===== config.mk =====
export PLATFORM = asap7
export DESIGN_NAME = pong_motion_ctrl
export DESIGN_NICKNAME = d
export VERILOG_FILES = /design/src/rtl/pong_pkg.sv /design/src/rtl/frame_tick_gen.sv /design/src/rtl/pong_motion_ctrl.sv
export SDC_FILE = /design/constraint.sdc
export NUM_CORES = 1
export LEC_CHECK = 0
export ABC_AREA = 1
export BUFFER_PORTS_ARGS = -buffer_cell BUFx2_ASAP7_75t_R
export CORE_ASPECT_RATIO = 0.5
export CORE_MARGIN = 2.5
export CORE_UTILIZATION = 40
export CORNER = TC
export CTS_BUF_LIST = BUFx4_ASAP7_75t_R BUFx8_ASAP7_75t_R
export DETAILED_ROUTE_END_ITERATION = 12
export PLACE_DENSITY = 0.66
export SLEW_MARGIN = 40
export SYNTH_ARGS = -nofsm -noshare
export SYNTH_HDL_FRONTEND = slang
export SYNTH_SLANG_ARGS = --single-unit

===== constraint.sdc =====
# times in ps, capacitances in fF
create_clock -name clk -period 405 [get_ports clk]
set_input_delay 0 -clock clk [delete_from_list [all_inputs] [get_ports clk]]
set_output_delay 0 -clock clk [all_outputs]
set_load 3 [all_outputs]

===== src/rtl/pong_pkg.sv =====
// pong_pkg: shared Pong screen/wall/paddle/ball geometry and the motion FSM encoding.
// Geometry is kept 11 bits wide so that sums like ball_x+BALL_SZ cannot wrap in comparisons.
package pong_pkg;
    localparam logic [10:0] H_MAX   = 11'd640;
    localparam logic [10:0] V_MAX   = 11'd480;
    localparam logic [10:0] WALL_R  = 11'd35;
    localparam logic [10:0] PAD_L   = 11'd600;
    localparam logic [10:0] PAD_R   = 11'd603;
    localparam logic [10:0] PAD_H   = 11'd72;
    localparam logic [10:0] PAD_V   = 11'd4;
    localparam logic [10:0] BALL_SZ = 11'd8;
    localparam logic [10:0] BALL_V  = 11'd2;
    localparam logic [10:0] TOP_LIM  = BALL_V;
    localparam logic [10:0] BOT_LIM  = V_MAX - BALL_V;
    localparam logic [10:0] WALL_LIM = WALL_R + 11'd1 + BALL_V;
    localparam logic [10:0] MISS_LIM = H_MAX - 11'd1 - BALL_V;
    localparam logic [10:0] PAD_MAX  = V_MAX - PAD_H;
    localparam logic [9:0]  SERVE_X  = 10'd300;
    localparam logic [9:0]  SERVE_Y  = 10'd236;
    localparam logic [9:0]  PAD_RST  = 10'd204;
    localparam logic [5:0]  MISS_LAST = 6'd59;
    typedef enum logic [1:0] {
        S_IDLE = 2'd0,
        S_PLAY = 2'd1,
        S_MISS = 2'd2
    } state_t;
endpackage


===== src/rtl/frame_tick_gen.sv =====
// frame_tick_gen: one-clock pulse at the start of each frame's vertical blanking.
//   clk, reset_n  : clock, asynchronous active-low reset
//   i_pixl_x/y    : current pixel coordinates from vga_sync
//   o_tick        : high for exactly one clk per frame, whatever the clk/pixel ratio
module frame_tick_gen
    import pong_pkg::*;
(
    input  logic       clk,
    input  logic       reset_n,
    input  logic [9:0] i_pixl_x,
    input  logic [9:0] i_pixl_y,
    output logic       o_tick
);
    logic w_fs;
    logic r_fs_q;

    assign w_fs = ({1'b0, i_pixl_y} == V_MAX + 11'd1) && (i_pixl_x == 10'd0);

    always_ff @(posedge clk or negedge reset_n) begin
        if (!reset_n) r_fs_q <= 1'b0;
        else          r_fs_q <= w_fs;
    end

    // the pixel may sit at (0,V_MAX+1) for several clks; only its first clk counts
    assign o_tick = w_fs & ~r_fs_q;
endmodule


===== src/rtl/pong_motion_ctrl.sv =====
// pong_motion_ctrl: per-frame ball/paddle motion and serve/play/miss sequencing for Pong.
//   clk, reset_n       : clock, asynchronous active-low reset
//   pixl_x, pixl_y     : current pixel from vga_sync (frame tick source)
//   btn_up, btn_down   : paddle buttons (level)
//   serve              : launch request, sampled on the frame tick while idle
//   ball_x, ball_y     : ball top-left corner
//   pad_top            : paddle top edge
//   hit_cnt            : paddle hits since the last serve, saturating
//   miss               : one-clk pulse when the ball leaves on the right
//   play               : high while a rally is in progress
module pong_motion_ctrl
    import pong_pkg::*;
(
    input  logic       clk,
    input  logic       reset_n,
    input  logic [9:0] pixl_x,
    input  logic [9:0] pixl_y,
    input  logic       btn_up,
    input  logic       btn_down,
    input  logic       serve,
    output logic [9:0] ball_x,
    output logic [9:0] ball_y,
    output logic [9:0] pad_top,
    output logic [7:0] hit_cnt,
    output logic       miss,
    output logic       play
);
    state_t     r_state;
    logic [9:0] r_ball_x, r_ball_y, r_pad_top;
    logic [7:0] r_hit_cnt;
    logic [5:0] r_frame_cnt;
    logic       r_dx_right, r_dy_down, r_miss, r_play;

    logic        w_tick;
    logic [10:0] w_bx, w_by, w_pt, w_rx, w_nx, w_ny, w_np;
    logic        w_hit_top, w_hit_bot, w_hit_wall, w_hit_pad, w_out;
    logic        w_ndx_right, w_ndy_down;

    frame_tick_gen u_tick (
        .clk      (clk),
        .reset_n  (reset_n),
        .i_pixl_x (pixl_x),
        .i_pixl_y (pixl_y),
        .o_tick   (w_tick)
    );

    assign w_bx = {1'b0, r_ball_x};
    assign w_by = {1'b0, r_ball_y};
    assign w_pt = {1'b0, r_pad_top};
    // rightmost ball column after one more step to the right
    assign w_rx = w_bx + BALL_SZ - 11'd1 + BALL_V;

    assign w_hit_top  = w_by <= TOP_LIM;
    assign w_hit_bot  = w_by + BALL_SZ >= BOT_LIM;
    assign w_hit_wall = w_bx <= WALL_LIM;
    assign w_hit_pad  = r_dx_right && w_rx >= PAD_L && w_rx <= PAD_R &&
                        w_by + BALL_SZ - 11'd1 >= w_pt && w_by <= w_pt + PAD_H - 11'd1;
    assign w_out      = w_bx + BALL_SZ - 11'd1 >= MISS_LIM;

    // direction is resolved first, then the step uses the new direction
    assign w_ndy_down  = w_hit_top ? 1'b1 : (w_hit_bot ? 1'b0 : r_dy_down);
    assign w_ndx_right = w_hit_wall ? 1'b1 : (w_hit_pad ? 1'b0 : r_dx_right);
    assign w_nx = w_ndx_right ? w_bx + BALL_V : w_bx - BALL_V;
    assign w_ny = w_ndy_down ? w_by + BALL_V : w_by - BALL_V;

    // paddle clamps at both screen edges; opposing buttons cancel
    assign w_np = (btn_up && !btn_down) ? ((w_pt < PAD_V) ? 11'd0 : w_pt - PAD_V) :
                  (btn_down && !btn_up) ? ((w_pt + PAD_V > PAD_MAX) ? PAD_MAX : w_pt + PAD_V) :
                  w_pt;

    always_ff @(posedge clk or negedge reset_n) begin
        if (!reset_n) begin
            r_state     <= S_IDLE;
            r_ball_x    <= SERVE_X;
            r_ball_y    <= SERVE_Y;
            r_pad_top   <= PAD_RST;
            r_dx_right  <= 1'b0;
            r_dy_down   <= 1'b1;
            r_hit_cnt   <= 8'd0;
            r_frame_cnt <= 6'd0;
            r_miss      <= 1'b0;
            r_play      <= 1'b0;
        end else begin
            r_miss <= 1'b0;
            if (w_tick) begin
                r_pad_top <= w_np[9:0];
                case (r_state)
                    S_IDLE: begin
                        if (serve) begin
                            r_state    <= S_PLAY;
                            r_play     <= 1'b1;
                            r_hit_cnt  <= 8'd0;
                            r_dx_right <= 1'b0;
                            r_dy_down  <= 1'b1;
                        end
                    end
                    S_PLAY: begin
                        if (w_out) begin
                            r_state <= S_MISS;
                            r_play  <= 1'b0;
                            r_miss  <= 1'b1;
                        end else begin
                            r_dx_right <= w_ndx_right;
                            r_dy_down  <= w_ndy_down;
                            r_ball_x   <= w_nx[9:0];
                            r_ball_y   <= w_ny[9:0];
                            if (w_hit_pad && r_hit_cnt != 8'hff) r_hit_cnt <= r_hit_cnt + 8'd1;
                        end
                    end
                    S_MISS: begin
                        if (r_frame_cnt == MISS_LAST) begin
                            r_state     <= S_IDLE;
                            r_frame_cnt <= 6'd0;
                            r_ball_x    <= SERVE_X;
                            r_ball_y    <= SERVE_Y;
                        end else begin
                            r_frame_cnt <= r_frame_cnt + 6'd1;
                        end
                    end
                    default: begin
                        r_state <= S_IDLE;
                        r_play  <= 1'b0;
                    end
                endcase
            end
        end
    end

    assign ball_x  = r_ball_x;
    assign ball_y  = r_ball_y;
    assign pad_top = r_pad_top;
    assign hit_cnt = r_hit_cnt;
    assign miss    = r_miss;
    assign play    = r_play;
endmodule


* After elaboration in Yosys (flattened, before gate mapping)
Cells that the tools add are included.
** Cells by class
- Bitwise gates (word level) :: 3
- $add $sub $neg :: 15
- $lt $le $gt $ge :: 10
- Eq/ne operators :: 10
- Mux-type cells :: 36
- Reduce and logical (&&, ||, !) cells :: 22
** Operators by type and width (number)
- 2-to-1 mux 10 bit :: 10
- case mux 10 bit (2 select lines) :: 2
- subtractor 11 x 1 -> 11 bit (second input constant) :: 3
- 2-to-1 mux 8 bit :: 3
- adder 10 x 4 -> 11 bit (second input constant) :: 2
- greater-or-equal comparator 11 x 10 -> 1 bit (second input constant) :: 2
- adder 10 x 2 -> 10 bit (second input constant) :: 2
- subtractor 10 x 2 -> 10 bit (second input constant) :: 2
- case mux 8 bit (2 select lines) :: 1
- AND reduction 4 bit :: 4
- 2-to-1 mux 1 bit :: 12
- adder 10 x 3 -> 11 bit (second input constant) :: 1
- adder 10 x 7 -> 11 bit (second input constant) :: 1
- adder 11 x 2 -> 11 bit (second input constant) :: 1
- greater-or-equal comparator 11 x 10 -> 1 bit :: 1
- greater-or-equal comparator 11 x 9 -> 1 bit (second input constant) :: 1
- greater-than comparator 11 x 9 -> 1 bit (second input constant) :: 1
- less-or-equal comparator 10 x 11 -> 1 bit :: 1
- less-or-equal comparator 11 x 10 -> 1 bit (second input constant) :: 1
- == test 10 x 9 -> 1 bit (second input constant) :: 1
- less-or-equal comparator 10 x 2 -> 1 bit (second input constant) :: 1
- less-or-equal comparator 10 x 6 -> 1 bit (second input constant) :: 1
- zero test 10 bit :: 1
- < comparator 10 x 3 -> 1 bit (second input constant) :: 1
- 21 further kinds :: 40
** Storage, ports and cells
- Flip-flop bits (word level) :: 51
- Output and inout port bits :: 40
- Word-level logic and storage cells :: 107

* Longest topological paths before layout
Gate-level depths: netlist of run 1.
- Depth in word-level cells :: 13
- Depth in mapped cells :: 20
- Mapped depth without buffers :: 19

* Modules after synthesis
Synthesis of run 1 repeated with hierarchy kept, for this count alone.
** Second synthesis, totals
- Cells, all modules :: 551
- Area, all modules :: 65.056 um^2
** By module, submodules not included
- pong_motion_ctrl :: times used 1, cells an instance 529, sequential area each 17.438 um^2, area an instance 62.184 um^2
- frame_tick_gen :: times used 1, cells an instance 22, sequential area each 0.379 um^2, area an instance 2.872 um^2

* Worst setup path before layout of run 1
OpenSTA, ideal clock, no wires.
- Kind :: reg-to-reg
- Start :: register r_ball_y[4] (netlist: ball_y[4])
- End :: register r_ball_x[9] (netlist: ball_x[9])
- Path buffers :: 0
- Data arrival time :: 430.6 ps
- Path slack :: -48.3 ps
- Stages on the path, launching flop included :: 19
- Required time :: 382.3 ps
- Setup time :: 22.7 ps
- Cells stage by stage :: DFFASRHQNx1 > NOR2x1 > NAND2x2 > INVx4 > NAND2x2 > XOR2x2 > AND2x2 > AO21x2 > INVx1 > OAI21x1 > AOI21x1 > OAI21x1 > FAx1 > INVx1 > AOI21x1 > AOI21x1 > OAI21x1 > OAI21x1 > OAI21x1
** On the way
- Word-level cells in the longest chain between the ends :: 10
** Ends and longest elaborated chain
- start, declared :: RTL line pong_motion_ctrl.sv:29 : logic [9:0] r_ball_x, r_ball_y, r_pad_top;
- start signal, assigned :: RTL line pong_motion_ctrl.sv:106 : r_ball_y <= w_ny[9:0];
- adder 10 x 4 -> 11 bit :: RTL line pong_motion_ctrl.sv:57 : w_by + BALL_SZ - 11'd1 >= w_pt && w_by <= w_pt + PAD_H - 11'd1;
- subtractor 11 x 1 -> 11 bit :: RTL line pong_motion_ctrl.sv:57
- greater-or-equal comparator 11 x 10 -> 1 bit :: RTL line pong_motion_ctrl.sv:57
- logical AND 1 bit :: RTL line pong_motion_ctrl.sv:56 : assign w_hit_pad = r_dx_right && w_rx >= PAD_L && w_rx <= PAD_R &&
- logical AND 1 bit * :: RTL line pong_motion_ctrl.sv:57
- 2-to-1 mux 1 bit * (2 in series) :: RTL line pong_motion_ctrl.sv:62 : assign w_ndx_right = w_hit_wall ? 1'b1 : (w_hit_pad ? 1'b0 : r_dx_right);
- 2-to-1 mux 10 bit * :: RTL line pong_motion_ctrl.sv:63 : assign w_nx = w_ndx_right ? w_bx + BALL_V : w_bx - BALL_V;
- 2-to-1 mux 10 bit * :: RTL line pong_motion_ctrl.sv:98 : if (w_out) begin
- case mux 10 bit (2 select lines) * :: RTL line pong_motion_ctrl.sv:87 : case (r_state)
- end signal, assigned :: RTL line pong_motion_ctrl.sv:105 : r_ball_x <= w_nx[9:0];
- end, declared :: RTL line pong_motion_ctrl.sv:29
Every way passes the cells marked *; elsewhere a longest branch is shown, timed or not. The select of a mux whose other input is x is not followed.
A chain may end at the register's enable or synchronous reset.

* Worst setup path after layout of run 1
- Start :: register r_ball_y[2] (netlist: ball_y[2])
- End :: register r_ball_x[9] (netlist: ball_x[9])
Same word-level chain as after synthesis.

==> results of run 1 <==
==> stage by stage <==
step / utilization (%) / setup slack, ps / setup TNS [ps] / hold slack, ps
after CTS: 53.36 / -42.51 / -382.3 / 6.892
after global placement: 50.96 / -38.28 / -288.7 / 38.78
final: 53.47 / -44.27 / -379.7 / 5.570
after global routing: 53.47 / -63.20 / -638.4 / 8.844
after detailed placement: 50.96 / -43.30 / -362.1 / 39.32
after floorplan: - / -44.13 / -225.9 / -26.67
==> power groups by stage <==
| stage | sequential, W | combinational, W | clock [W] |
|---|---|---|---|
| 6_report | 0.0000950 | 0.0000186 | 0.0000832 |
| 5_1_grt | 0.0000949 | 0.0000199 | 0.0000885 |
| 4_1_cts | 0.0000950 | 0.0000184 | 0.0000841 |
| 3_5_place_dp | 0.0000985 | 0.0000157 | 0 |
| 3_3_place_gp | 0.0000985 | 0.0000156 | 0 |
| 2_1_floorplan | 0.0000985 | 0.00000806 | 0 |
==> worst register-to-register path, stage delays in order (launching register included) <==
cell and delay (ps):
DFFASRHQNx1 67, AOI21x1 33, NAND2x2 29, INVx4 15, NAND2x2 14, NOR2x1 16
XOR2x2 38, AO21x2 25, AOI21x1 12, OAI21x1 19, AOI21x1 22, BUFx6f 26
XOR2x2 41, NOR2x1 13, NAND2x1 15, OAI21x1 15, AND2x4 23, OAI21x1 11
==> registers in the layout, indices dropped and copies added, names as in the netlist <==
register and cells:
ball_x 9, ball_y 9, hit_cnt 8, pad_top 8, r_frame_cnt 6, r_state 2, miss 1, play 1
r_dx_right 1, r_dy_down 1, u_tick.r_fs_q 1
==> cells by family after synthesis <==
| family | Yosys count | synth area share, % |
|---|---|---|
| buffers and inverters | 117 | 10.34 |
| XOR/XNOR | 25 | 6.549 |
| other | 2 | 0.1429 |
| adder cells (fa/ha/maj) | 2 | 0.5477 |
| AND/OR/NAND/NOR | 186 | 28.41 |
| AO/OA/AOI/OAI | 138 | 24.91 |
| flip-flops | 47 | 29.10 |
==> layout by cell type (no fill, tap or decap), types with 5 or more instances in the layout <==
master | synthesis | routed
NAND2x1 | 48 | 44
BUFx3 | 6 | 72
TIEHIx1 | 1 | 47
OR3x1 | 10 | 9
AOI21x1 | 29 | 29
OR4x1 | 8 | 8
OA21x2 | 27 | 27
OAI21x1 | 30 | 30
NOR2x1 | 49 | 47
NAND3x1 | 5 | 5
XOR2x2 | 24 | 24
AND3x1 | 25 | 25
BUFx4 | 0 | 5
NAND2x2 | 2 | 6
INVx2 | 10 | 15
DFFASRHQNx1 | 47 | 47
INVx1 | 87 | 82
AOI22x1 | 5 | 5
BUFx6f | 4 | 6
BUFx2 | 7 | 79
AND2x2 | 23 | 23
AO21x1 | 30 | 30
==> final cells by class <==
class                           instances  area [um^2]
Fill cell                             836        67.93
Multi-Input combinational cell        351        37.49
Sequential cell                        47        17.82
Timing Repair Buffer                  157        12.93
Inverter                               98        4.549
Tie cell                               51        2.231
Tap cell                               62        1.808
Clock inverter                          3       0.7290
Clock buffer                            5       0.5103
==> repair_timing <==
action                                 CTS  global route
pin swaps                                9             9
setup buffers                            4             1
gates resized for setup                  6             2
hold buffers                            19             0
gates cloned                             1             0
setup endpoints to repair               15            15
endpoints found under the hold margin   35             0
==> per-layer routing <==
metal  vias up  part of all wire, %
M6           0                    0
M2        2790                   38
M5           0                  4.6
M7           -                    0
M3         254                   48
M4          56                  9.2
M1        2010                    -
==> worst max-delay path by stage <==
stage	slack [ps]	start	endpoint
after floorplan	-44	ball_y[1]	ball_x[9]
after global placement	-38	ball_y[3]	ball_x[7]
after detailed placement	-43	ball_y[2]	ball_x[9]
after CTS	-43	ball_y[3]	ball_x[9]
after global routing	-63	ball_y[1]	ball_x[7]
final	-44	ball_y[2]	ball_x[9]
==> metrics.txt, run 1 <==
clock buffer count from CTS 5; Net Sw Frac 34.24%; Synth Warn # 1; Crit path max-delay family compound AO/OA/AOI/OAI gates; M3 Use GR 11.27%; crit path kind flop to flop; via count of the first global-routing pass 4644; Buffers on Ports 60; register area share after synthesis 29.10%; DR vias/cell 6.602; Final Hold Fails 0; crit path cell chain AOI21x1 > NAND2x2 > INVx4 > NAND2x2 > NOR2x1 > XOR2x2 > AO21x2 > AOI21x1 > OAI21x1 > AOI21x1 > BUFx6f > XOR2x2 > NOR2x1 > NAND2x1 > OAI21x1 > AND2x4 > OAI21x1; die area 309.3 um^2; CP max stage cell DFFASRHQNx1; share of power burned in the clock network 42.3%; register bit count reported by yosys 47; RR Endpoint ball_x[9]; Antenna Nets Post-Route 0; M2 wire length 565 um; initial core utilization 41.94%; CP startpoint kind flop; Worst-path clk slew 33 ps; Finished Layout Cells 774; setup violators final 15; Final period util 110.9%; # nets final 737; RSZ-0062 raised after global routing true; grt ovf 0; Max-Cap Viols 0; cell with the most instances after synthesis INVx1; commonest cells in the netlist INVx1 (87), NOR2x1 (49), NAND2x1 (48); Crit path arrival time 494 ps; Cells after Synth 517; Post-Synthesis Cell Area 61.22 um^2; Sinks on Clock Net 47; Root Driver BUFx4; maximum VDD drop 1308 uV; num rows 31; Tmin final 449.3 ps; static leakage 84.77 nW; DP Wirelength 1190 um; Tightest Pin Transition 108.9 ps; skew final 4.720 ps; Logic pwr share 9.4%; crit-path max FO 6; crit end category flop; status complete, but fails checks; die width 22.50 um; CTS tree built; M4 wire len 137 um; crit path buf inv count 2; GRT busiest layer M2; achievable frequency 2.226 GHz; Req. time, crit path 449 ps; syn_area_per_cell 0.1184 um^2; max incr delay on CP 67 ps; M3 wire len 713 um; number of distinct library cells after synthesis 42; DR vias 5110; Final Cell Area 78.06 um^2; Slew Limit Fails 0; Worst R2R Path Depth 17; Placer Congestion 0.5437; core area 146.0 um^2; WP depth 17; GR M2 Demand/Resource 13.03%; Slew headroom 65.96%; DP Area 74.40 um^2; M4 Use GR 1.726%; io pins 65; Synth area leaders DFFASRHQNx1 (29%), NOR2x1 (7.0%), NAND2x1 (6.9%); cell-internal power 0.0001293 W; Synth top area share 29.10%; Routed WL 1483 um; HP Class input pin to async pin; Ant. Diodes 0; H-tree levels 2; Clock Latency Late Sink 61 ps; TritonRoute pass-1 iters 4; ys flop type DFFASRHQNx1; deepest clock path buffer count 2; fin worst setup slack -44.27 ps; placed cells 741; pwr/cell area 2521 nW/um^2; first-pass GRT wire length 2314 um; cell taking the most area after synthesis DFFASRHQNx1; largest net degree at the start of global routing 21; Psw 0.00006738 W; Synth async-reset ratio 100.0%; Residual DRC 0; R2R setup slack -44 ps; share of layout cells above drive strength 1 39.04%; violated checks negative setup slack; worst r2r src ball_y[2]; GRT Util Overall 5.760%; Design Power 0.0001968 W; DR WL/cell 1.916 um; DRT iter0 DRCs 77; Chip Height 13.75 um; Area Overhead vs Synth 27.51%; register share of total power 48.3%
Power figures use the tool's default switching activity.
==> run 2, diff against run 1 <==
MAX_ROUTING_LAYER = M5   (was unset)
==> metrics.txt, run 2 (synthesis gave the netlist of run 1 again) <==
DR vias 5035; Placer Congestion 0.5786; deepest clock path buffer count 2; Final Cell Area 76.91 um^2; Clock Latency Late Sink 61 ps; via count of the first global-routing pass 4730; Ant. Diodes 0; R2R setup slack -41 ps; most frequent cells in the layout INVx1 (82), BUFx3 (76), BUFx2 (76); crit-path max FO 6; Root Driver BUFx4; initial core utilization 41.94%; io pins 65; clock buffer count from CTS 5; Routed WL 1491 um; WP depth 17; Req. time, crit path 449 ps; Sinks on Clock Net 47; crit path kind flop to flop; Tmin final 445.9 ps; Slew headroom 65.52%; DR WL/cell 1.936 um; core area 146.0 um^2; achievable frequency 2.243 GHz; crit end category flop; RR Endpoint ball_x[9]; static leakage 83.19 nW; Worst R2R Path Depth 17; Design Power 0.0001933 W; largest net degree at the start of global routing 21; # nets final 733; Crit path arrival time 490 ps; die area 309.3 um^2; status complete, but fails checks; DP Area 74.34 um^2; Buffers on Ports 60; Finished Core Util 52.68%; CP startpoint kind flop; RSZ-0062 raised after global routing true; Worst-path clk slew 29 ps; grt ovf 0; Final period util 110.1%; Area Overhead vs Synth 25.63%; skew final 4.996 ps; setup violators final 15; Tightest Pin Transition 110.3 ps; CP max stage cell DFFASRHQNx1; num rows 31; Final Hold Fails 0; Chip Height 13.75 um; most common cell after layout, fill and taps aside INVx1; Max-Cap Viols 0; Place WS -42.92 ps; crit path to ball_x[9]; DRT iter0 DRCs 66; maximum VDD drop 1137 uV; HP Class input pin to flop; Crit path max-delay family compound AO/OA/AOI/OAI gates; fin worst setup slack -40.90 ps; crit path buf inv count 2; H-tree levels 2; TritonRoute pass-1 iters 4; violated checks negative setup slack; share of layout cells above drive strength 1 38.56%; worst r2r src ball_y[2]; Slew Limit Fails 0; GRT Util Overall 7.676%; Antenna Nets Post-Route 0; die width 22.50 um; Worst setup startpoint ball_y[2]; CTS tree built; DR vias/cell 6.539; crit path cell chain AOI21x1 > NAND2x2 > INVx4 > NAND2x2 > NOR2x1 > XOR2x2 > AO21x2 > AOI21x1 > OAI21x1 > AOI21x1 > BUFx6f > XOR2x2 > NOR2x1 > NAND2x1 > OAI21x1 > AND2x4 > OAI21x1; final hold slack 2.487 ps; Residual DRC 0; pwr/cell area 2513 nW/um^2; max incr delay on CP 66 ps; first-pass GRT wire length 2378 um; DP Wirelength 1207 um
## run 2: worst reg2reg max path, stage by stage (launching register included)
cell and delay (ps):
DFFASRHQNx1 66, AOI21x1 32, NAND2x2 29, INVx4 15, NAND2x2 15, NOR2x1 16
XOR2x2 37, AO21x2 25, AOI21x1 13, OAI21x1 20, AOI21x1 20, BUFx6f 26
XOR2x2 41, NOR2x1 13, NAND2x1 15, OAI21x1 15, AND2x4 23, OAI21x1 11
## run 2: power breakdown
group	internal, W	switching (W)
registers	0.0000951	0.00000000107
logic	0.00000637	0.0000117
clock network	0.0000299	0.0000502
## run 2: repair_timing
item / CTS / global route
gates cloned: 1 / 0
resized for setup: 5 / 0
setup buffers: 2 / 4
endpoints found under the setup margin: 15 / 15
hold buffers: 16 / 0
endpoints found under the hold margin: 32 / 0
pin swaps: 14 / 5
## run 2: metal layers
| metal | wire length, um | track usage, % |
|---|---|---|
| M2 | 569 | 13.37 |
| M3 | 725 | 11.88 |
| M4 | 134 | 1.589 |
| M5 | 62 | 1.688 |
| M6 | 0 | - |
| M7 | 0 | - |
## run 2: cell type report
| class | instances | area, um^2 |
|---|---|---|
| Clock buffer | 6 | 0.6124 |
| Tap cell | 62 | 1.808 |
| Inverter | 98 | 4.549 |
| Tie cell | 51 | 2.231 |
| Multi-Input combinational cell | 351 | 37.35 |
| Sequential cell | 47 | 17.82 |
| Timing Repair Buffer | 153 | 12.33 |
| Clock inverter | 2 | 0.2041 |
| Fill cell | 861 | 69.08 |
## run 2: stage by stage
stage	std cells	TNS [ps]
5_1_grt	770	-615.6
3_5_place_dp	741	-346.5
2_1_floorplan	566	-225.9
4_1_cts	768	-360.5
6_report	770	-352.4
3_3_place_gp	741	-261.6
## run 2: how the worst min path moves through the flow
stage,startpoint,to,slack [ps],cells past startpoint
finish,btn_up,pad_top[3],2,6
global route,btn_up,pad_top[3],0.8,6
CTS,btn_up,pad_top[3],0.03,6
detailed placement,reset_n,ball_y[4],39,1
global placement,reset_n,ball_y[4],39,1
floorplan,reset_n,ball_x[2],-27,0
==> run 3, diff against run 2 <==
PLACE_DENSITY = 0.67   (was 0.66)
==> metrics.txt, run 3 (synthesis gave the netlist of run 1 again) <==
status complete, but fails checks; violated checks negative setup slack; Clock Latency Late Sink 60 ps; DP Area 75.25 um^2; die width 22.50 um; hold path cells 6; Area Overhead vs Synth 28.01%; Worst setup startpoint pad_top[3]; Worst R2R Path Depth 18; final hold slack 3.067 ps; M4 Use GR 1.401%; Final Hold Fails 0; DR vias 5023; GR M2 Demand/Resource 12.67%; via count of the first global-routing pass 4584; H-tree levels 2; HP Class input pin to flop; Max-Cap Viols 0; setup violators final 15; TritonRoute pass-1 iters 4; Tmin final 442.5 ps; CP startpoint kind flop; io pins 65; GRT busiest layer M2; Routed WL 1412 um; largest net degree at the start of global routing 17; Final period util 109.3%; DRT iter0 DRCs 83; Worst-path clk slew 29 ps; maximum VDD drop 1064 uV; worst r2r src pad_top[3]; static leakage 85.90 nW; num rows 31; DR vias/cell 6.440; Finished Core Util 53.68%; Buffers on Ports 60; deepest clock path buffer count 2; Crit path arrival time 485 ps; Slew Limit Fails 0; # nets final 743; Residual DRC 0; GRT Util Overall 7.152%; DR WL/cell 1.810 um; hold path startpoint pixl_y[9]; # fillers 762; most frequent cells in the layout INVx1 (82), BUFx3 (82), BUFx2 (76); core area 146.0 um^2; Req. time, crit path 448 ps; Final Cell Area 78.37 um^2; grt ovf 0; Chip Height 13.75 um; CTS tree built; M3 Use GR 10.74%; Root Driver BUFx4; Placer Congestion 0.6115; Ant. Diodes 0; RSZ-0062 raised after global routing true; crit path kind flop to flop; fin worst setup slack -37.50 ps; first-pass GRT wire length 2246 um; crit end category flop; die area 309.3 um^2; Sinks on Clock Net 47; Tightest Pin Transition 73.83 ps; R2R setup slack -38 ps; crit path to ball_x[9]; crit-path max FO 4; skew final 5.105 ps; pwr/cell area 2438 nW/um^2; Slew headroom 76.93%; initial core utilization 41.94%; share of layout cells above drive strength 1 39.28%; achievable frequency 2.260 GHz; clock buffer count from CTS 5; Antenna Nets Post-Route 0; RR Endpoint ball_x[9]; DP Wirelength 1194 um
==> run 3: changes by cell type in the layout (fill, tap and decap cells not counted), sizes merged <==
cell,before,now
BUF,159,168
CKINVDC,0,1
==> run 3: worst max-delay path: stages (launching register included) <==
cell,delay [ps]
DFFASRHQNx1,75
NOR2x2,22
AOI21x1,24
OR3x1,49
NAND2x1,20
NAND2x1,11
INVx1,11
NOR2x1,16
INVx1,14
OAI21x1,12
AOI21x1,19
OAI21x1,18
FAx1,25
INVx1,19
AOI21x1,17
AOI21x1,23
OAI21x1,22
OAI21x1,13
OAI21x1,13
==> run 3: through the flow <==
stage	setup TNS, ps	power [W]	cells	worst slack, ps
global placement	-263.8	0.0001141	746	-35.01
floorplan	-225.9	0.0001066	566	-44.13
detailed placement	-322.3	0.0001156	748	-41.65
CTS	-357.1	0.0001928	776	-41.66
finish	-304.4	0.0001910	780	-37.50
global route	-586.2	0.0001985	780	-58.75
==> run 3: repair_timing <==
| action | CTS | global route |
|---|---|---|
| hold endpoints to repair | 39 | 0 |
| pin swaps | 13 | 23 |
| setup buffers | 5 | 5 |
| endpoints found under the setup margin | 15 | 15 |
| cloned | 1 | 0 |
| resized for setup | 2 | 2 |
| hold buffers | 15 | 0 |
==> run 3: worst min path at each step <==
| stage | end | slack, ps |
|---|---|---|
| 2_1_floorplan | ball_x[2] | -27 |
| 3_3_place_gp | ball_y[4] | 45 |
| 3_5_place_dp | pad_top[5] | 6 |
| 4_1_cts | pad_top[4] | 1 |
| 5_1_grt | r_state[0] | 3 |
| 6_report | u_tick.r_fs_q | 3 |
==> run 3: area by class of cell <==
type                            count  area (um^2)  area share, %
Clock buffer                        5       0.5103         0.6512
Clock inverter                      3       0.4811         0.6140
Inverter                           98        4.564          5.823
Multi-Input combinational cell    351        37.34          47.65
Sequential cell                    47        17.82          22.73
Tap cell                           62        1.808          2.307
Tie cell                           51        2.231          2.847
Timing Repair Buffer              163        13.62          17.38
==> run 3: where the power goes <==
part	total [W]	internal [W]	switching [W]
registers	0.0000951	0.0000951	0.00000000106
logic	0.0000193	0.00000760	0.0000116
clock network	0.0000767	0.0000266	0.0000501
==> run 3: layer usage <==
layer | vias up | routed length (um)
M7 | - | 0
M6 | 0 | 0
M5 | 0 | 68
M4 | 61 | 119
M3 | 224 | 661
M2 | 2715 | 563
M1 | 2023 | -
